==> config.mk <==
export PLATFORM = asap7
export DESIGN_NAME = dht22_reader
export DESIGN_NICKNAME = d
export VERILOG_FILES = /design/src/rtl/dht_pkg.sv /design/src/rtl/dht22_reader_if.sv /design/src/rtl/dht_sync_edge.sv /design/src/rtl/dht22_reader.sv
export SDC_FILE = /design/constraint.sdc
export NUM_CORES = 1
export LEC_CHECK = 0
export ABC_AREA = 1
export BUFFER_PORTS_ARGS = -buffer_cell BUFx2_ASAP7_75t_R
export CAP_MARGIN = 20
export CORE_AREA = 1 1 19.2 21.2
export CORNER = TC
export DETAILED_ROUTE_END_ITERATION = 6
export DIE_AREA = 0 0 20.2 22.2
export PLACE_DENSITY = 0.53
export SYNTH_ARGS = -nofsm -noshare
export SYNTH_HDL_FRONTEND = slang
export SYNTH_SLANG_ARGS = --single-unit
export TNS_END_PERCENT = 30
==> constraint.sdc <==
# times in ps, capacitances in fF
create_clock -name CLK100MHZ -period 930 [get_ports CLK100MHZ]
set_input_delay 139.5 -clock CLK100MHZ [delete_from_list [all_inputs] [get_ports CLK100MHZ]]
set_output_delay 139.5 -clock CLK100MHZ [all_outputs]
set_load 2 [all_outputs]
==> src/rtl/dht_pkg.sv <==
// Shared definitions for the DHT22 reader: FSM states, frame geometry, timing
// conversion and checksum arithmetic.
package dht_pkg;

  typedef enum logic [2:0] {
    IDLE,
    START_LOW,
    RELEASE,
    RESP_LOW,
    RESP_HIGH,
    BIT_LOW,
    BIT_HIGH,
    CHECK
  } state_t;

  localparam int US_PER_S   = 1_000_000;
  localparam int FRAME_BITS = 40;

  function automatic int us_to_cyc(input int clk_hz, input int us);
    longint prod;
    prod = longint'(clk_hz) * longint'(us);
    return int'(prod / longint'(US_PER_S));
  endfunction

  // Sum of the four payload bytes, modulo 256 by truncation.
  function automatic logic [7:0] frame_sum(input logic [FRAME_BITS-1:0] f);
    return f[39:32] + f[31:24] + f[23:16] + f[15:8];
  endfunction

endpackage

==> src/rtl/dht22_reader_if.sv <==
// Synchronized sensor-line view: settled level plus single-cycle edge strobes.
interface dht22_reader_if;
  logic level;
  logic rise;
  logic fall;

  modport master (output level, output rise, output fall);
  modport slave  (input  level, input  rise, input  fall);
endinterface

==> src/rtl/dht_sync_edge.sv <==
// Two-flop synchronizer for the raw sensor pad with rise/fall detection on the
// synchronized level. Flops reset high to match the idle pulled-up line.
module dht_sync_edge (
  input  logic            clk,
  input  logic            rst_n,
  input  logic            din,
  dht22_reader_if.master  line
);

  logic sync0;
  logic sync1;
  logic prev;

  always_ff @(posedge clk or negedge rst_n) begin
    if (!rst_n) begin
      sync0 <= 1'b1;
      sync1 <= 1'b1;
      prev  <= 1'b1;
    end else begin
      sync0 <= din;
      sync1 <= sync0;
      prev  <= sync1;
    end
  end

  assign line.level = sync1;
  assign line.rise  = sync1 & ~prev;
  assign line.fall  = ~sync1 & prev;

endmodule

==> src/rtl/dht22_reader.sv <==
// DHT22 single-wire reader: host start pulse, sensor response handshake,
// 40-bit pulse-width decode, checksum validation and result registers.
module dht22_reader
  import dht_pkg::*;
#(
  parameter int CLK_HZ     = 100_000_000,
  parameter int START_US   = 1100,
  parameter int TIMEOUT_US = 200,
  parameter int BIT1_US    = 50
) (
  input  logic        CLK100MHZ,
  input  logic        CPU_RESETN,
  input  logic        start,
  input  logic        dht_in,
  output logic        dht_oe,
  output logic [15:0] RH_Value,
  output logic [15:0] Temp_Value,
  output logic        valid,
  output logic        busy,
  output logic        chk_err,
  output logic        tmo_err
);

  localparam int START_CYC = us_to_cyc(CLK_HZ, START_US);
  localparam int TMO_CYC   = us_to_cyc(CLK_HZ, TIMEOUT_US);
  localparam int BIT1_CYC  = us_to_cyc(CLK_HZ, BIT1_US);
  localparam int MAX_AB    = (START_CYC > TMO_CYC) ? START_CYC : TMO_CYC;
  localparam int CNT_MAX   = (MAX_AB > BIT1_CYC) ? MAX_AB : BIT1_CYC;
  localparam int CNT_W     = $clog2(CNT_MAX + 1) + 1;

  localparam logic [CNT_W-1:0] START_LAST = CNT_W'(START_CYC - 1);
  localparam logic [CNT_W-1:0] TMO_LIM    = CNT_W'(TMO_CYC);
  // The phase counter reads (high cycles - 1) on the cycle the fall is seen.
  localparam logic [CNT_W-1:0] BIT1_LAST  = CNT_W'(BIT1_CYC - 1);
  localparam logic [5:0]       LAST_BIT   = 6'(FRAME_BITS - 1);

  dht22_reader_if line_bus ();

  dht_sync_edge u_sync (
    .clk   (CLK100MHZ),
    .rst_n (CPU_RESETN),
    .din   (dht_in),
    .line  (line_bus)
  );

  state_t                  state;
  state_t                  state_nx;
  logic [CNT_W-1:0]        cnt;
  logic [FRAME_BITS-1:0]   shreg;
  logic [5:0]              bit_cnt;
  logic                    phase_over;
  logic                    tmo_hit;
  logic                    bit_val;
  logic                    sum_ok;

  assign phase_over = (cnt >= TMO_LIM);
  assign bit_val    = (cnt >= BIT1_LAST);
  assign sum_ok     = (frame_sum(shreg) == shreg[7:0]);

  always_ff @(posedge CLK100MHZ or negedge CPU_RESETN) begin
    if (!CPU_RESETN) state <= IDLE;
    else             state <= state_nx;
  end

  always_comb begin
    state_nx = state;
    tmo_hit  = 1'b0;
    case (state)
      IDLE:      if (start) state_nx = START_LOW;
      START_LOW: if (cnt >= START_LAST) state_nx = RELEASE;
      RELEASE: begin
        if (line_bus.fall)   state_nx = RESP_LOW;
        else if (phase_over) begin state_nx = IDLE; tmo_hit = 1'b1; end
      end
      RESP_LOW: begin
        if (line_bus.rise)   state_nx = RESP_HIGH;
        else if (phase_over) begin state_nx = IDLE; tmo_hit = 1'b1; end
      end
      RESP_HIGH: begin
        if (line_bus.fall)   state_nx = BIT_LOW;
        else if (phase_over) begin state_nx = IDLE; tmo_hit = 1'b1; end
      end
      BIT_LOW: begin
        if (line_bus.rise)   state_nx = BIT_HIGH;
        else if (phase_over) begin state_nx = IDLE; tmo_hit = 1'b1; end
      end
      BIT_HIGH: begin
        if (line_bus.fall)   state_nx = (bit_cnt == LAST_BIT) ? CHECK : BIT_LOW;
        else if (phase_over) begin state_nx = IDLE; tmo_hit = 1'b1; end
      end
      CHECK:     state_nx = IDLE;
      default:   state_nx = IDLE;
    endcase
  end

  // Phase counter restarts on each state entry and saturates instead of wrapping.
  always_ff @(posedge CLK100MHZ or negedge CPU_RESETN) begin
    if (!CPU_RESETN)            cnt <= '0;
    else if (state_nx != state) cnt <= '0;
    else if (cnt != '1)         cnt <= cnt + CNT_W'(1);
  end

  always_ff @(posedge CLK100MHZ or negedge CPU_RESETN) begin
    if (!CPU_RESETN) begin
      shreg      <= '0;
      bit_cnt    <= '0;
      RH_Value   <= '0;
      Temp_Value <= '0;
      valid      <= 1'b0;
      chk_err    <= 1'b0;
      tmo_err    <= 1'b0;
    end else begin
      valid   <= 1'b0;
      chk_err <= 1'b0;
      tmo_err <= tmo_hit;
      if (state == IDLE && start) begin
        shreg   <= '0;
        bit_cnt <= '0;
      end
      if (state == BIT_HIGH && line_bus.fall) begin
        shreg   <= {shreg[FRAME_BITS-2:0], bit_val};
        bit_cnt <= bit_cnt + 6'd1;
      end
      if (state == CHECK) begin
        if (sum_ok) begin
          RH_Value   <= shreg[39:24];
          Temp_Value <= shreg[23:8];
          valid      <= 1'b1;
        end else begin
          chk_err    <= 1'b1;
        end
      end
    end
  end

  assign dht_oe = (state == START_LOW);
  assign busy   = (state != IDLE);

endmodule

==> asap7_excerpts/config.mk <==
# Excerpt of asap7/config.mk
# The design's config.mk overrides what is set with ?=.
export DONT_USE_CELLS          = *x1p*_ASAP7* *xp*_ASAP7*
export DONT_USE_CELLS          += SDF* ICG*
export IO_PLACER_H             ?= M4
export IO_PLACER_V             ?= M5
export PLACE_DENSITY ?= 0.60
export MIN_ROUTING_LAYER       ?= M2
export MIN_CLK_ROUTING_LAYER   ?= M4
export MAX_ROUTING_LAYER       ?= M7
==> asap7_excerpts/tech.lef <==
# Excerpt of asap7/lef/asap7_tech_1x_201209.lef
LAYER M1
  TYPE ROUTING ;
  DIRECTION VERTICAL ;
  PITCH 0.036 ;
  WIDTH 0.018 ;
END M1
LAYER M2
  TYPE ROUTING ;
  DIRECTION HORIZONTAL ;
  WIDTH 0.018 ;
  PITCH 0.045 0.036 ;
END M2
LAYER M3
  TYPE ROUTING ;
  DIRECTION VERTICAL ;
  PITCH 0.036 ;
  WIDTH 0.018 ;
END M3
LAYER M4
  TYPE ROUTING ;
  DIRECTION HORIZONTAL ;
  PITCH 0.048 ;
  WIDTH 0.024 ;
END M4
LAYER M5
  TYPE ROUTING ;
  DIRECTION VERTICAL ;
  PITCH 0.048 ;
  WIDTH 0.024 ;
END M5
LAYER M6
  TYPE ROUTING ;
  DIRECTION HORIZONTAL ;
  PITCH 0.064 ;
  WIDTH 0.032 ;
END M6
LAYER M7
  TYPE ROUTING ;
  DIRECTION VERTICAL ;
  PITCH 0.064 ;
  WIDTH 0.032 ;
  TYPE ROUTING ;
  DIRECTION VERTICAL ;
END M7
# Excerpt of asap7/lef/asap7sc7p5t_28_R_1x_220121a.lef
SITE asap7sc7p5t
  CLASS CORE ;
  SIZE 0.054 BY 0.270 ;
END asap7sc7p5t
==> asap7_excerpts/setRC.tcl <==
# Excerpt of asap7/setRC.tcl
# kohm/um and fF/um, for estimates until the routed wires are extracted.
set_layer_rc -layer M2 -resistance 4.62311E-02 -capacitance 1.84542E-01
set_layer_rc -layer M3 -resistance 3.63251E-02 -capacitance 1.53955E-01
set_layer_rc -layer M4 -resistance 2.03083E-02 -capacitance 1.89434E-01
set_layer_rc -layer M5 -resistance 1.93005E-02 -capacitance 1.71593E-01
set_layer_rc -layer M6 -resistance 1.18619E-02 -capacitance 1.76146E-01
set_layer_rc -layer M7 -resistance 1.25311E-02 -capacitance 1.47030E-01
set_wire_rc -signal -resistance 3.23151E-02 -capacitance 1.73323E-01
set_wire_rc -clock -resistance 5.13971E-02 -capacitance 1.44549E-01
==> asap7_excerpts/cells.lib <==
/* An excerpt, not the whole library; the values are those that the flow read. It holds, for a
   selection of cell families, the type with the most instances after synthesis of run 1. Some cells
   of the worst setup path after synthesis of run 1 are included. Some of that path's arcs have
   their delay table, in full. Where several tables fit an arc's edges, the slowest sets its delay;
   tables that set no delay on this path are left out. Units and nominal conditions, the same in
   each file, are given once. Other cells, attributes and tables are omitted. */
/* asap7/lib/NLDM/asap7sc7p5t_AO_RVT_TT_nldm_211120.lib.gz */
library (asap7sc7p5t_AO_RVT_TT_nldm_211120) {
  delay_model : table_lookup;
  capacitive_load_unit (1,ff);
  leakage_power_unit : "1pW";
  time_unit : "1ps";
  voltage_unit : "1V";
  nom_temperature : 25;
  nom_voltage : 0.7;
  operating_conditions (PVT_0P7V_25C) {
    process : 1;
    temperature : 25;
    voltage : 0.7;
  }
  cell (AO32x1_ASAP7_75t_R) {
    area : 0.11664;
    leakage_power () {
      value : 118.948;
    }
    pin (Y) {
      direction : output;
      function : "(A1 * A2 * A3) + (B1 * B2)";
    }
    pin (A1) {
      direction : input;
      capacitance : 0.502399;
    }
    pin (A2) {
      direction : input;
      capacitance : 0.416872;
    }
    pin (A3) {
      direction : input;
      capacitance : 0.465327;
    }
    pin (B1) {
      direction : input;
      capacitance : 0.443051;
    }
    pin (B2) {
      direction : input;
      capacitance : 0.401133;
    }
  }
}
/* asap7/lib/NLDM/asap7sc7p5t_INVBUF_RVT_TT_nldm_220122.lib.gz */
library (asap7sc7p5t_INVBUF_RVT_TT_nldm_211120) {
  cell (INVx1_ASAP7_75t_R) {
    area : 0.04374;
    leakage_power () {
      value : 51.1588;
    }
    pin (Y) {
      direction : output;
      function : "!A";
    }
    pin (A) {
      direction : input;
      capacitance : 0.619928;
    }
  }
}
/* asap7/lib/NLDM/asap7sc7p5t_OA_RVT_TT_nldm_211120.lib.gz */
library (asap7sc7p5t_OA_RVT_TT_nldm_211120) {
  cell (OAI21x1_ASAP7_75t_R) {
    area : 0.11664;
    leakage_power () {
      value : 140.085;
    }
    pin (Y) {
      direction : output;
      function : "(!A1 * !A2) + (!B)";
    }
    pin (A1) {
      direction : input;
      capacitance : 1.1124;
    }
    pin (A2) {
      direction : input;
      capacitance : 0.952497;
    }
    pin (B) {
      direction : input;
      capacitance : 1.25069;
    }
  }
}
/* asap7/lib/NLDM/asap7sc7p5t_SEQ_RVT_TT_nldm_220123.lib */
library (asap7sc7p5t_SEQ_RVT_TT_nldm_220123) {
  cell (DFFASRHQNx1_ASAP7_75t_R) {
    area : 0.37908;
    leakage_power () {
      value : 288.555;
    }
    pin (QN) {
      direction : output;
      function : "IQN";
    }
    pin (CLK) {
      direction : input;
      capacitance : 0.462899;
    }
    pin (D) {
      direction : input;
      capacitance : 0.561679;
    }
    pin (RESETN) {
      direction : input;
      capacitance : 0.73979;
    }
    pin (SETN) {
      direction : input;
      capacitance : 1.07945;
    }
    ff (IQN,IQNN) {
      clear : "!SETN";
      clocked_on : "CLK";
      next_state : "!D";
      preset : "!RESETN";
    }
  }
}
/* asap7/lib/NLDM/asap7sc7p5t_SIMPLE_RVT_TT_nldm_211120.lib.gz */
library (asap7sc7p5t_SIMPLE_RVT_TT_nldm_211120) {
  lu_table_template (delay_template_7x7_x1) {
    variable_1 : input_net_transition;
    variable_2 : total_output_net_capacitance;
  }
  cell (AND3x1_ASAP7_75t_R) {
    area : 0.08748;
    pin (Y) {
      direction : output;
      function : "(A * B * C)";
      timing () {
        related_pin : "C";
        timing_sense : positive_unate;
        timing_type : combinational;
        cell_fall (delay_template_7x7_x1) {
          index_1 ("5, 10, 20, 40, 80, 160, 320");
          index_2 ("0.72, 1.44, 2.88, 5.76, 11.52, 23.04, 46.08");
          values ( \
            "15.2217, 17.9227, 22.8361, 32.3047, 51.0386, 88.4037, 163.031", \
            "17.0598, 19.7513, 24.6789, 34.1354, 52.8242, 90.1979, 164.866", \
            "20.4921, 23.1757, 28.1149, 37.596, 56.3429, 93.7186, 168.351", \
            "25.9776, 28.7748, 33.8401, 43.3522, 62.1222, 99.5001, 174.129", \
            "33.5416, 36.483, 41.5734, 51.1135, 69.9449, 107.366, 182.001", \
            "43.6568, 46.8735, 52.1871, 61.8455, 80.6515, 118.115, 192.813", \
            "57.1916, 60.8755, 66.6782, 76.5294, 95.3139, 132.64, 207.373" \
          );
        }
      }
    }
    pin (A) {
      direction : input;
      capacitance : 0.589755;
    }
    pin (B) {
      direction : input;
      capacitance : 0.553015;
    }
    pin (C) {
      direction : input;
      capacitance : 0.55229;
    }
  }
  cell (FAx1_ASAP7_75t_R) {
    area : 0.20412;
    pin (CON) {
      direction : output;
      function : "(!A * !B) + (!A * !CI) + (!B * !CI)";
      timing () {
        related_pin : "B";
        timing_sense : negative_unate;
        timing_type : combinational;
        when : "(!A * CI)";
        cell_rise (delay_template_7x7_x1) {
          index_1 ("5, 10, 20, 40, 80, 160, 320");
          index_2 ("0.72, 1.44, 2.88, 5.76, 11.52, 23.04, 46.08");
          values ( \
            "20.7294, 26.5292, 37.8687, 60.2859, 104.902, 193.974, 371.953", \
            "22.0323, 27.8644, 39.2851, 61.7625, 106.419, 195.523, 373.518", \
            "25.1712, 31.0582, 42.4856, 65.0766, 109.92, 198.8, 376.758", \
            "31.3969, 37.3889, 48.8179, 71.462, 115.987, 204.983, 383.017", \
            "40.8673, 48.7859, 62.1696, 84.9943, 129.449, 218.753, 396.811", \
            "53.9354, 64.2032, 82.0379, 110.416, 156.685, 245.6, 424.186", \
            "71.8345, 85.1595, 108.977, 146.849, 206.758, 299.772, 477.498" \
          );
        }
      }
    }
    pin (SN) {
      direction : output;
      function : "(A * B * !CI) + (A * !B * CI) + (!A * B * CI) + (!A * !B * !CI)";
    }
    pin (A) {
      direction : input;
      capacitance : 1.82696;
    }
    pin (B) {
      direction : input;
      capacitance : 1.99671;
    }
    pin (CI) {
      direction : input;
      capacitance : 1.49446;
    }
  }
  cell (NAND2x1_ASAP7_75t_R) {
    area : 0.08748;
    leakage_power () {
      value : 91.2355;
    }
    pin (Y) {
      direction : output;
      function : "(!A) + (!B)";
    }
    pin (A) {
      direction : input;
      capacitance : 0.990183;
    }
    pin (B) {
      direction : input;
      capacitance : 0.990331;
    }
  }
  cell (NOR3x2_ASAP7_75t_R) {
    area : 0.2916;
    pin (Y) {
      direction : output;
      function : "(!A * !B * !C)";
      timing () {
        related_pin : "A";
        timing_sense : negative_unate;
        timing_type : combinational;
        cell_fall (delay_template_7x7_x1) {
          index_1 ("5, 10, 20, 40, 80, 160, 320");
          index_2 ("1.44, 2.88, 5.76, 11.52, 23.04, 46.08, 92.16");
          values ( \
            "8.83615, 11.4128, 16.3518, 25.8655, 44.7261, 82.3304, 157.465", \
            "10.4638, 13.0369, 18.1001, 27.6019, 46.519, 84.1647, 159.262", \
            "13.3679, 16.4312, 21.3697, 31.0792, 50.1119, 87.71, 162.707", \
            "17.2915, 21.3755, 27.9257, 37.9333, 56.8102, 94.3126, 169.571", \
            "22.9171, 28.3242, 36.9405, 50.3461, 71.2372, 109.083, 184.004", \
            "30.9078, 38.1188, 50.0055, 68.4342, 95.9335, 138.073, 212.95", \
            "42.6515, 52.3151, 68.0381, 93.0648, 130.602, 186.566, 270.593" \
          );
        }
      }
    }
    pin (A) {
      direction : input;
      capacitance : 2.66285;
    }
    pin (B) {
      direction : input;
      capacitance : 2.60414;
    }
    pin (C) {
      direction : input;
      capacitance : 2.40228;
    }
  }
}
# [Word level (Yosys, flattened, before mapping)]
# Cells that the tools add are included.
# Widths: inputs -> output; s select.
[op_classes] n_addsub=5 magnitude_cmp=3 eq_ne=11 mux=24 n_bitwise=4 reduce_logical=9
[ops] operator="$mux 40" n=2
[ops] operator="$mux 18" n=2
[ops] operator="$add 8x8->8" n=3
[ops] operator="$mux 3" n=8
[ops] operator="$pmux 3 s8" n=1
[ops] operator="$add 18x1->18 const B" n=1
[ops] operator="$ge 18x13->1 const B" n=1
[ops] operator="$ge 18x15->1 const B" n=1
[ops] operator="$ge 18x17->1 const B" n=1
[ops] operator="$ne 18x18->1 const B" n=1
[ops] operator="$eq 3x3->1 const B" n=4
[ops] operator="$mux 6" n=2
[ops] operator="$eq 8x8->1" n=1
[ops] operator="$mux 1" n=7
[ops] operator="$add 6x1->6 const B" n=1
[ops] operator="$eq 3x2->1 const B" n=2
[ops] operator="$eq 6x6->1 const B" n=1
[ops] operator="$reduce_bool 2->1" n=2
[ops] operator="$eq 3x1->1 const B" n=1
[ops] operator="$logic_not 3->1" n=1
[ops] operator="$ne 3x3->1" n=1
[ops] operator="$reduce_bool 3->1" n=1
[ops] operator="$reduce_or 3->1" n=1
[ops] operator="$and 1x1->1" n=2
[ops] operator="6 further kinds" n=8
[word_totals] reg_bits=105 inputBits=4 output_inout_bits=37

# [Longest topological paths before layout]
# Gate-level depths: netlist of run 1.
[depth] word_depth=6 ltp_mapped=15 depth_no_buf=14

# [Modules after synthesis]
# Synthesis of run 1 repeated with hierarchy kept, for this count alone.
[unflattened] cells_unflattened=619 hier_area_um2=92.321
[by_module_without_submodules] mod="dht22_reader" instances=1 cells_each=610 area_per_inst_um2=90.717 seq_area_each_um2=38.666
[by_module_without_submodules] mod="dht_sync_edge" instances=1 cells_each=9 area_per_inst_um2=1.604 seq_area_each_um2=1.137

# [Least setup slack after synthesis of run 1]
# OpenSTA, ideal clock, no wires.
[synth_path] kind="register to register" start="register shreg[18]" end="register Temp_Value[2]" setup_time_ps=23.1 arrival_ps=512.0 slack_ps=395.0 path_stages_with_launch=15 n_path_buf=1 synth_period_minus_slack_ps=535.0 cell_sequence="DFFASRHQNx1 -> INVx1 -> FAx1 -> INVx1 -> FAx1 -> FAx1 -> XNOR2x2 -> XOR2x2 -> AND3x1 -> NAND3x1 -> NOR3x2 -> INVx2 -> BUFx3 -> OAI21x1 -> NAND2x1"
[synth_between] elab_chain_cells=4
[synth_lines] element="start: declaration" line="dht22_reader.sv:49" rtl="logic [FRAME_BITS-1:0] shreg;"
[synth_lines] element="start signal: assignment" line="dht22_reader.sv:121" rtl="shreg <= {shreg[FRAME_BITS-2:0], bit_val};"
[synth_lines] element="$add 8x8->8 (2 in a row)" line="dht_pkg.sv:27" rtl="return f[39:32] + f[31:24] + f[23:16] + f[15:8];"
[synth_lines] element="$eq 8x8->1" line="dht22_reader.sv:58" rtl="assign sum_ok = (frame_sum(shreg) == shreg[7:0]);"
[synth_lines] element="$reduce_and 2->1 (no source line)"
[synth_lines] element="end signal: assignment" line="dht22_reader.sv:127" rtl="Temp_Value <= shreg[23:8];"
[synth_lines] element="end: declaration" line="dht22_reader.sv:17" rtl="output logic [15:0] Temp_Value,"
# Every way passes these cells.
# A chain may end at the register's enable or synchronous reset.

# [Final worst setup path of run 1]
[layout_path] start="register shreg[18]" end="register Temp_Value[15]"
# The elaborated chain is that of the path after synthesis.

# [The excerpt's cells in the synthesized netlist of run 1]
[synth_cells_by_type] cell="INVx1" n=128 total_area_um2=5.599
[synth_cells_by_type] cell="DFFASRHQNx1" n=105 total_area_um2=39.803
[synth_cells_by_type] cell="NAND2x1" n=73 total_area_um2=6.386
[synth_cells_by_type] cell="OAI21x1" n=55 total_area_um2=6.415
[synth_cells_by_type] cell="AO32x1" n=43 total_area_um2=5.016
[synth_cells_by_type] cell="FAx1" n=14 total_area_um2=2.858
[synth_cells_by_type] cell="NOR3x2" n=11 total_area_um2=3.208
[synth_cells_by_type] cell="AND3x1" n=10 total_area_um2=0.875
[synth_cells_by_type] cell="other types (24)" n=198 total_area_um2=22.891
[synth_cells_by_type] cell="all cells" n=637 total_area_um2=93.050

# [Slew, load and delay along the worst setup path after synthesis of run 1]
# OpenSTA, ideal clock, no wires.
[synth_path_start] kind="register to register" launch_clk_at_ps=0.0
[synth_arcs] cell="DFFASRHQNx1" arc="CLK->QN" edge_in_out="rise->fall" input_transition_ps=0.0 load_fF=0.62 arc_delay_ps=49.8
[synth_arcs] cell="INVx1" arc="A->Y" edge_in_out="fall->rise" input_transition_ps=20.3 load_fF=4.20 arc_delay_ps=26.4
[synth_arcs] cell="FAx1" arc="B->SN" edge_in_out="rise->fall" input_transition_ps=40.1 load_fF=0.62 arc_delay_ps=45.5
[synth_arcs] cell="INVx1" arc="A->Y" edge_in_out="fall->rise" input_transition_ps=27.9 load_fF=1.49 arc_delay_ps=17.7
[synth_arcs] cell="FAx1" arc="CI->SN" edge_in_out="rise->fall" input_transition_ps=20.4 load_fF=3.91 arc_delay_ps=101.7
[synth_arcs] cell="FAx1" arc="B->CON" edge_in_out="fall->rise" input_transition_ps=82.4 load_fF=1.50 arc_delay_ps=49.9
[synth_arcs] cell="XNOR2x2" arc="B->Y" edge_in_out="rise->fall" input_transition_ps=60.2 load_fF=0.96 arc_delay_ps=43.8
[synth_arcs] cell="XOR2x2" arc="B->Y" edge_in_out="fall->fall" input_transition_ps=11.0 load_fF=0.54 arc_delay_ps=25.7
[synth_arcs] cell="AND3x1" arc="C->Y" edge_in_out="fall->fall" input_transition_ps=8.9 load_fF=1.29 arc_delay_ps=18.8
[synth_arcs] cell="NAND3x1" arc="A->Y" edge_in_out="fall->rise" input_transition_ps=12.0 load_fF=2.66 arc_delay_ps=20.3
[synth_arcs] cell="NOR3x2" arc="A->Y" edge_in_out="rise->fall" input_transition_ps=36.1 load_fF=8.25 arc_delay_ps=31.0
[synth_arcs] cell="INVx2" arc="A->Y" edge_in_out="fall->rise" input_transition_ps=39.1 load_fF=3.79 arc_delay_ps=22.3
[synth_arcs] cell="BUFx3" arc="A->Y" edge_in_out="rise->rise" input_transition_ps=26.0 load_fF=9.52 arc_delay_ps=33.7
[synth_arcs] cell="OAI21x1" arc="A2->Y" edge_in_out="rise->fall" input_transition_ps=32.0 load_fF=0.99 arc_delay_ps=13.9
[synth_arcs] cell="NAND2x1" arc="B->Y" edge_in_out="fall->rise" input_transition_ps=17.2 load_fF=0.56 arc_delay_ps=11.7
[synth_capture] arrival_ps=512.0 t_required_ps=906.9 slack_ps=395.0

==> summary.md, run 1 <==
Run status
- **status** complete, no violations

Floorplan
- **I/O pin cnt** 41
- **Placeable Area** 363 um2
- **initial core utilization** 0.257
- **Chip Height** 22.2 um
- **die outline area** 448 um2
- **width of the chip** 20.2 um
- **site row count** 74

Yosys
- **part of the Yosys area used for sequential elements** 0.428
- **compound-gate portion of the synthesized area** 0.162
- **xor/xnor share of the synthesized area** 0.0414
- **top cell type by total area after synthesis** DFFASRHQNx1_ASAP7_75t_R
- **combinational family with the most area after synthesis** simple AND/OR/NAND/NOR gates
- **cells taking the most area after synthesis** DFFASRHQNx1_ASAP7_75t_R 43%, OAI21x1_ASAP7_75t_R 6.9%, NAND2x1_ASAP7_75t_R 6.9%, NAND3x1_ASAP7_75t_R 6.0%, INVx1_ASAP7_75t_R 6.0%
- **adder-cell area share of the yosys netlist** 0.0307
- **Synth Warn #** 1
- **fraction of synthesized cell area taken by the top area cell type** 0.428
- **Seq cells post-synth** 105
- **cell area after synthesis** 93.1 um2
- **share of synthesized cell area in and, or, nand and nor gates** 0.240
- **Cells after Synth** 637
- **number of distinct library cells after synthesis** 32
- **Mean Syn Cell Area** 0.146 um2

Pwr
- **power density normalized to cell area** 2040 nW/um2
- **part of the total power dissipated in combinational logic** 0.217
- **worst vdd rail ir drop** 0.992 mV
- **net load switching power** 0.0897 mW
- **static leakage** 73.4 nW
- **clock network fraction of total power** 0.390
- **power share of the sequential group** 0.393
- **internal power contribution** 0.123 mW
- **switch share** 0.421

STA
- **Max-slew headroom** 0.146
- **Hold Worst Slack** 45.1 ps
- **sum of negative setup slack** 0 ps
- **final worst path period need** 623 ps
- **setup-violating endpoint count in the final report** 0
- **clock skew after layout** 6.67 ps
- **unrepaired setup endpoints after global routing** no
- **transition at the pin with the smallest max-transition slack** 273 ps
- **Tcrit/Tclk final** 0.670
- **final hold violation count** 0
- **count of final max-slew check failures** 0
- **Peak Freq** 1.61 GHz
- **smallest setup slack after layout** 307 ps

Final layout
- **Antenna Diode Count** 0
- **commonest cells after routing, fill and taps aside** 127 x INVx1_ASAP7_75t_R, 105 x DFFASRHQNx1_ASAP7_75t_R, 105 x TIEHIx1_ASAP7_75t_R
- **final design instance area without fill** 104 um2
- **layout cell share with drive strength beyond 1** 0.163
- **most common cell after layout, fill and taps aside** INVx1_ASAP7_75t_R
- **final layout net count** 780
- **number of cells in the finished layout apart from fillers** 915
- **Area growth syn-to-layout** 12.3%

Route
- **routed length per instance** 1.86 um
- **number of optimization iterations in the first detailed-route pass** 3
- **initial DRC count** 172
- **total via count after detailed routing** 5717
- **post-DR vias/cell** 6.25
- **total routed wirelength** 1700 um
- **antenna violation net count after detailed routing** 0
- **DRC violations left** 0

Clocking
- **total setup buffers inserted after CTS** 0
- **count of hold buffers inserted by post-cts repair** 0
- **TritonCTS clock tree** done
- **H-tree level count** 3
- **buffer cell driving the clock tree root** BUFx4_ASAP7_75t_R
- **number of clock buffers inserted by TritonCTS** 9
- **maximum clock insertion buffer count** 2
- **CTS Sinks** 105
- **number of resized instances in the post-cts repair step** 0
- **clock latency at the later pin of the worst-skew pair** 71 ps
- **clock transition at the register clock pins on the worst setup and hold paths after CTS** 34 ps

Global routing
- **maximum number of pins on one net before global-route repair** 72
- **leftover overflow at the end of global routing** 0
- **via count of the first global-routing pass** 5367
- **total global-route track usage** 0.0478
- **global-route wire length before repair** 2760 um

Placed design
- **post-placement cell count** 899
- **worst slack at placement** 321 ps
- **Detail Placement HPWL** 1190 um
- **Port Buffers** 40
- **Placed Instance Area** 102 um2
- **Final GP Congestion** 0.540

Critical path
- **Critical Path Most Common Cell** FAx1_ASAP7_75t_R
- **Arr. time, crit path** 675 ps
- **Req. time, crit path** 982 ps
- **sequence of cells on the critical path** INVx1 > FAx1 > INVx1 > FAx1 > FAx1 > XNOR2x2 > XOR2x2 > AND3x1 > NAND3x1 > NOR3x2 > BUFx3 > NAND3x1 > NAND2x1
- **sum of buffers and inverters on the critical path** 3
- **CP max FO** 34
- **FF-to-FF path depth** 13
- **type of the worst setup path** reg -> reg
- **Setup crit start kind** flop
- **delay of the slowest cell on the worst path** 105 ps
- **top cell family by delay on the critical path** adder cells
- **cell type of the slowest stage on the worst timing path** FAx1_ASAP7_75t_R
- **crit end category** flop
- **logic depth of the worst path, buffers included** 13

Run
- **total of max-cap violations** 0

Hold path
- **classification of the worst-slack hold path** reg -> reg
- **number of instances on the worst hold path** 1

## logic make-up (layout without fill, tap and decap cells)
logic type | after synthesis | count (layout)
buf+inv | 168 | 194
compound gates | 134 | 134
xor+xnor | 24 | 24
fa+ha+maj | 14 | 14
simple gates | 191 | 191
other cells | 1 | 105
flops | 105 | 105
## cell usage after synthesis
| cell | count |
|---|---|
| AOI22x1_ASAP7_75t_R | 1 |
| BUFx2_ASAP7_75t_R | 20 |
| NAND3x1_ASAP7_75t_R | 35 |
| AND2x2_ASAP7_75t_R | 12 |
| NAND2x2_ASAP7_75t_R | 1 |
| AOI21x1_ASAP7_75t_R | 10 |
| BUFx6f_ASAP7_75t_R | 1 |
| AO32x1_ASAP7_75t_R | 43 |
| OR3x2_ASAP7_75t_R | 1 |
| NAND2x1_ASAP7_75t_R | 73 |
| OA21x2_ASAP7_75t_R | 6 |
| NOR3x2_ASAP7_75t_R | 11 |
| OR3x1_ASAP7_75t_R | 4 |
| BUFx3_ASAP7_75t_R | 11 |
| AND4x1_ASAP7_75t_R | 4 |
| NOR2x2_ASAP7_75t_R | 1 |
| XOR2x2_ASAP7_75t_R | 20 |
| OA211x2_ASAP7_75t_R | 1 |
| AND3x1_ASAP7_75t_R | 10 |
| INVx2_ASAP7_75t_R | 5 |
| NOR2x1_ASAP7_75t_R | 29 |
| BUFx12f_ASAP7_75t_R | 2 |
| TIEHIx1_ASAP7_75t_R | 1 |
| INVx1_ASAP7_75t_R | 128 |
| AO21x1_ASAP7_75t_R | 18 |
| OR2x2_ASAP7_75t_R | 1 |
| FAx1_ASAP7_75t_R | 14 |
| INVx6_ASAP7_75t_R | 1 |
| DFFASRHQNx1_ASAP7_75t_R | 105 |
| XNOR2x2_ASAP7_75t_R | 4 |
| OAI21x1_ASAP7_75t_R | 55 |
| NOR3x1_ASAP7_75t_R | 9 |
## state kept, by name (all words and copies together) (netlist names)
register,count
shreg,40
cnt,18
RH_Value,16
Temp_Value,16
bit_cnt,6
state,3
chk_err,1
tmo_err,1
u_sync.line.level,1
u_sync.prev,1
u_sync.sync0,1
valid,1
## layout make-up
| type | instances | area, um2 |
|---|---|---|
| clock buffer | 11 | 1.33 |
| timing repair buffer | 44 | 3.28 |
| tap | 148 | 4.32 |
| sequential | 105 | 39.8 |
| inverter | 134 | 6.02 |
| fill | 1652 | 258 |
| clock inverter | 5 | 1.05 |
| multi-input combinational | 363 | 44.1 |
| tie | 105 | 4.59 |
## routing by layer
metal	up-vias	wire length, um	part of all wire	track usage
M5	0	25	0.015	0.00999
M7	-	0	0	0
M2	3355	682	0.40	0.107
M1	2152	-	-	-
M6	0	0	0	0
M3	188	890	0.52	0.101
M4	22	105	0.062	0.0142
## stage by stage
step	power, mW	util
3_3_place_gp	0.133	0.282
4_1_cts	0.216	0.288
5_1_grt	0.222	0.288
3_5_place_dp	0.133	0.282
2_1_floorplan	0.130	-
6_report	0.213	0.288
## worst reg2reg max path, stage delays in order (launching register included)
cell and delay [ps]:
DFFASRHQNx1_ASAP7_75t_R 61, INVx1_ASAP7_75t_R 28, FAx1_ASAP7_75t_R 49, INVx1_ASAP7_75t_R 19
FAx1_ASAP7_75t_R 105, FAx1_ASAP7_75t_R 61, XNOR2x2_ASAP7_75t_R 46, XOR2x2_ASAP7_75t_R 33
AND3x1_ASAP7_75t_R 28, NAND3x1_ASAP7_75t_R 17, NOR3x2_ASAP7_75t_R 15, BUFx3_ASAP7_75t_R 74
NAND3x1_ASAP7_75t_R 50, NAND2x1_ASAP7_75t_R 20
## final timing paths
kind | startpoint | to | slack (ps)
max in group asynchronous | CPU_RESETN | u_sync.prev | 652
worst max-delay path | shreg[18] | Temp_Value[15] | 307
worst max register to register | shreg[18] | Temp_Value[15] | 307
min in group asynchronous | CPU_RESETN | Temp_Value[12] | 103
worst min-delay path | u_sync.sync0 | u_sync.line.level | 45
worst min register to register | u_sync.sync0 | u_sync.line.level | 45
## power by group through the flow
stage	sequential [mW]	clock [mW]	combinational [mW]
finish	0.0836	0.0831	0.0462
global route	0.0839	0.0886	0.0495
CTS	0.0837	0.0852	0.0467
detailed placement	0.0864	0	0.0467
global placement	0.0865	0	0.0464
floorplan	0.0860	0	0.0439
No activity file was read; power rests on OpenSTA's default activity.
==> inputs of run 2 (changes only) <==
- ABC_AREA: 1 -> 0
- CORE_AREA: 1 1 19.2 21.2 -> 1 1 18.1 20
- DIE_AREA: 0 0 20.2 22.2 -> 0 0 19.1 21
- clock period: 930 -> 600 ps (I/O delays scaled with it)
==> run 2 against run 1 <==
Via count decreased by 7.4%. Combinational power increased by 10%. Clock-buffer cell count decreased by 2. Final cell count decreased by 10%. Synthesized area decreased by 11%. Flip-flop and latch count unchanged. Largest power group unchanged. Highest routed layer unchanged.
==> summary.md, run 2 <==
Run status
- **status** complete, no violations, unchanged

Route
- **routed length per instance** 1.97 um, was 1.86 um
- **post-DR vias/cell** 6.45, was 6.25
- **number of optimization iterations in the first detailed-route pass** 4, was 3
- **DRC violations left** 0, unchanged
- **wire length the detailed router placed on M2** 678 um, was 682 um
- **total via count after detailed routing** 5293, was 5717
- **antenna violation net count after detailed routing** 0, unchanged
- **initial DRC count** 142, was 172
- **total routed wirelength** 1620 um, was 1700 um
- **routed wire length on M3** 805 um, was 890 um
- **M4 Wirelength** 116 um, was 105 um

STA
- **count of final max-slew check failures** 0, unchanged
- **final hold violation count** 0, unchanged
- **transition at the pin with the smallest max-transition slack** 259 ps, was 273 ps
- **unrepaired setup endpoints after global routing** no, unchanged
- **sum of negative setup slack** 0 ps, unchanged
- **clock skew after layout** 8.51 ps, was 6.67 ps
- **Peak Freq** 1.75 GHz, was 1.61 GHz
- **final worst path period need** 571 ps, was 623 ps
- **setup-violating endpoint count in the final report** 0, unchanged
- **Tcrit/Tclk final** 0.952, was 0.670
- **Max-slew headroom** 0.192, was 0.146

Yosys
- **most frequently used cell type in the post-synthesis netlist** DFFASRHQNx1_ASAP7_75t_R, was INVx1_ASAP7_75t_R
- **leading cell types by count after synthesis** 105 x DFFASRHQNx1_ASAP7_75t_R, 96 x INVx1_ASAP7_75t_R, 47 x OA21x2_ASAP7_75t_R, 37 x OR4x1_ASAP7_75t_R, 33 x AO22x1_ASAP7_75t_R, was 128 x INVx1_ASAP7_75t_R, 105 x DFFASRHQNx1_ASAP7_75t_R, 73 x NAND2x1_ASAP7_75t_R, 55 x OAI21x1_ASAP7_75t_R, 43 x AO32x1_ASAP7_75t_R
- **combinational family with the most area after synthesis** compound AO/OA/AOI/OAI gates, was simple AND/OR/NAND/NOR gates
- **share of synthesized registers carrying an async set or reset** 1.00, unchanged
- **dominant register cell in the synthesized netlist** DFFASRHQNx1_ASAP7_75t_R, unchanged
- **adder-cell area share of the yosys netlist** 0.0410, was 0.0307
- **share of synthesized cell area in and, or, nand and nor gates** 0.160, was 0.240
- **xor/xnor share of the synthesized area** 0.0564, was 0.0414
- **Cells after Synth** 542, was 637
- **Synth Warn #** 1, unchanged
- **Mean Syn Cell Area** 0.152 um2, was 0.146 um2
- **Seq cells post-synth** 105, unchanged
- **compound-gate portion of the synthesized area** 0.179, was 0.162
- **top cell type by total area after synthesis** DFFASRHQNx1_ASAP7_75t_R, unchanged
- **part of the Yosys area used for sequential elements** 0.482, was 0.428
- **number of distinct library cells after synthesis** 35, was 32
- **fraction of synthesized cell area taken by the top area cell type** 0.482, was 0.428
- **cells taking the most area after synthesis** DFFASRHQNx1_ASAP7_75t_R 48%, OA21x2_ASAP7_75t_R 5.8%, AO22x1_ASAP7_75t_R 5.2%, INVx1_ASAP7_75t_R 5.1%, OR4x1_ASAP7_75t_R 4.6%, was DFFASRHQNx1_ASAP7_75t_R 43%, OAI21x1_ASAP7_75t_R 6.9%, NAND2x1_ASAP7_75t_R 6.9%, NAND3x1_ASAP7_75t_R 6.0%, INVx1_ASAP7_75t_R 6.0%
- **cell area after synthesis** 82.5 um2, was 93.1 um2

Critical path
- **Setup crit start kind** flop, unchanged
- **crit end category** flop, unchanged
- **Req. time, crit path** 653 ps, was 982 ps
- **sequence of cells on the critical path** INVx1 > FAx1 > INVx1 > FAx1 > FAx1 > INVx1 > MAJx2 > MAJx2 > XNOR2x2 > OR5x1 > NOR3x1 > BUFx3 > OA21x2, was INVx1 > FAx1 > INVx1 > FAx1 > FAx1 > XNOR2x2 > XOR2x2 > AND3x1 > NAND3x1 > NOR3x2 > BUFx3 > NAND3x1 > NAND2x1
- **top cell family by delay on the critical path** adder cells, unchanged
- **type of the worst setup path** reg -> reg, unchanged
- **delay of the slowest cell on the worst path** 93 ps, was 105 ps
- **Arr. time, crit path** 624 ps, was 675 ps
- **CP max FO** 22, was 34
- **sum of buffers and inverters on the critical path** 4, was 3
- **cell type of the slowest stage on the worst timing path** FAx1_ASAP7_75t_R, unchanged

Pwr
- **worst vdd rail ir drop** 1.35 mV, was 0.992 mV
- **clock network fraction of total power** 0.395, was 0.390
- **part of the total power dissipated in combinational logic** 0.172, was 0.217
- **internal power contribution** 0.173 mW, was 0.123 mW
- **Total Power Consumption** 0.296 mW, was 0.213 mW
- **power share of the sequential group** 0.433, was 0.393
- **static leakage** 70.4 nW, was 73.4 nW
- **switch share** 0.414, was 0.421
- **power density normalized to cell area** 3120 nW/um2, was 2040 nW/um2
- **net load switching power** 0.122 mW, was 0.0897 mW

Floorplan
- **initial core utilization** 0.256, was 0.257
- **Chip Height** 21 um, was 22.2 um
- **site row count** 70, was 74
- **I/O pin cnt** 41, unchanged
- **Placeable Area** 323 um2, was 363 um2
- **width of the chip** 19.1 um, was 20.2 um
- **die outline area** 401 um2, was 448 um2

Final layout
- **Regs by FF count** shreg (40), cnt (18), unchanged
- **Antenna Diode Count** 0, unchanged
- **final layout net count** 694, was 780
- **Area growth syn-to-layout** 15.0%, was 12.3%
- **register with the most flip-flops** shreg, unchanged
- **number of inserted filler cells in the final layout** 1490, was 1652
- **commonest cells after routing, fill and taps aside** 105 x DFFASRHQNx1_ASAP7_75t_R, 105 x TIEHIx1_ASAP7_75t_R, 96 x INVx1_ASAP7_75t_R, was 127 x INVx1_ASAP7_75t_R, 105 x DFFASRHQNx1_ASAP7_75t_R, 105 x TIEHIx1_ASAP7_75t_R
- **layout cell share with drive strength beyond 1** 0.266, was 0.163
- **flip-flop count of the largest register after layout** 40, unchanged
- **utilization after layout** 0.294, was 0.288

Clocking
- **TritonCTS clock tree** done, unchanged
- **number of clock buffers inserted by TritonCTS** 9, unchanged
- **clock transition at the register clock pins on the worst setup and hold paths after CTS** 35 ps, was 34 ps
- **buffer cell driving the clock tree root** BUFx4_ASAP7_75t_R, unchanged
- **number of resized instances in the post-cts repair step** 0, unchanged
- **clock latency at the later pin of the worst-skew pair** 72 ps, was 71 ps
- **maximum clock insertion buffer count** 2, unchanged
- **count of hold buffers inserted by post-cts repair** 0, unchanged
- **CTS Sinks** 105, unchanged
- **H-tree level count** 3, unchanged
- **total setup buffers inserted after CTS** 0, unchanged

Global routing
- **leftover overflow at the end of global routing** 0, unchanged
- **total global-route track usage** 0.0506, was 0.0478
- **global-route wire length before repair** 2570 um, was 2760 um
- **via count of the first global-routing pass** 4830, was 5367
- **maximum number of pins on one net before global-route repair** 71, was 72

Placed design
- **Port Buffers** 40, unchanged
- **Detail Placement HPWL** 1160 um, was 1190 um
- **Final GP Congestion** 0.587, was 0.540

Hold path
- **classification of the worst-slack hold path** in -> reg, was reg -> reg

Run
- **total of max-cap violations** 0, unchanged

run 2: routing by layer:
layer | track usage | share of wire | vias to the layer above
M1 | - | - | 1978
M2 | 0.120 | 0.42 | 3099
M3 | 0.101 | 0.50 | 198
M4 | 0.0151 | 0.072 | 18
M5 | 0.00915 | 0.011 | 0
M6 | 0 | 0 | 0
M7 | 0 | 0 | -
run 2: final cells by class:
class                      count  area [um2]  area share
clock buffer                   9       0.919     0.00967
clock inverter                 7        1.37      0.0144
inverter                      96        4.20      0.0442
multi-input combinational    308        36.0       0.379
sequential                   105        39.8       0.419
tap                          140        4.08      0.0430
tie                          105        4.59      0.0484
timing repair buffer          51        4.01      0.0422
run 2: worst paths after layout:
path | startpoint | cells after the start | slack (ps) | to
setup / recovery | shreg[10] | 13 | 29 | Temp_Value[9]
hold reg to reg | u_sync.sync0 | 1 | 47 | u_sync.line.level
min in group asynchronous | CPU_RESETN | 1 | 24 | cnt[16]
max in group asynchronous | CPU_RESETN | 2 | 453 | shreg[9]
hold / removal | dht_in | 1 | 18 | u_sync.sync0
setup reg to reg | shreg[10] | 13 | 29 | Temp_Value[9]
run 2: power groups by stage:
stage / sequential [mW] / combinational (mW) / clock, mW
finish: 0.128 / 0.0510 / 0.117
CTS: 0.128 / 0.0512 / 0.120
floorplan: 0.129 / 0.0486 / 0
global placement: 0.133 / 0.0509 / 0
global route: 0.129 / 0.0543 / 0.125
detailed placement: 0.132 / 0.0512 / 0
run 2: per-stage QoR:
step	hold WS (ps)	worst slack (ps)	instances	cell area (um2)
2_1_floorplan	46.6	41.2	646	87.1
3_3_place_gp	48.4	38.8	805	92.7
3_5_place_dp	49.3	37.0	805	92.7
4_1_cts	15.7	28.7	821	94.9
5_1_grt	11.9	1.67	821	94.9
6_report	18.2	28.8	821	94.9
run 2: worst reg2reg max path: cells and delay by family (launching register included):
kind,cells,stage delay [ps]
AO/OA/AOI/OAI,1,35
XOR/XNOR,1,28
AND/OR/NAND/NOR,2,71
flip-flops,1,61
buffers and inverters,4,109
adder cells (fa/ha/maj),5,251
run 2: kinds of logic (layout without fill, tap and decap cells):
group / count (synthesis) / after routing
AOI/OAI and AO/OA: 125 / 125
and+or+nand+nor: 136 / 136
adders and majority gates: 18 / 18
buffers and inverters: 128 / 163
DFF: 105 / 105
xor gates and xnor gates: 29 / 29
other: 1 / 105
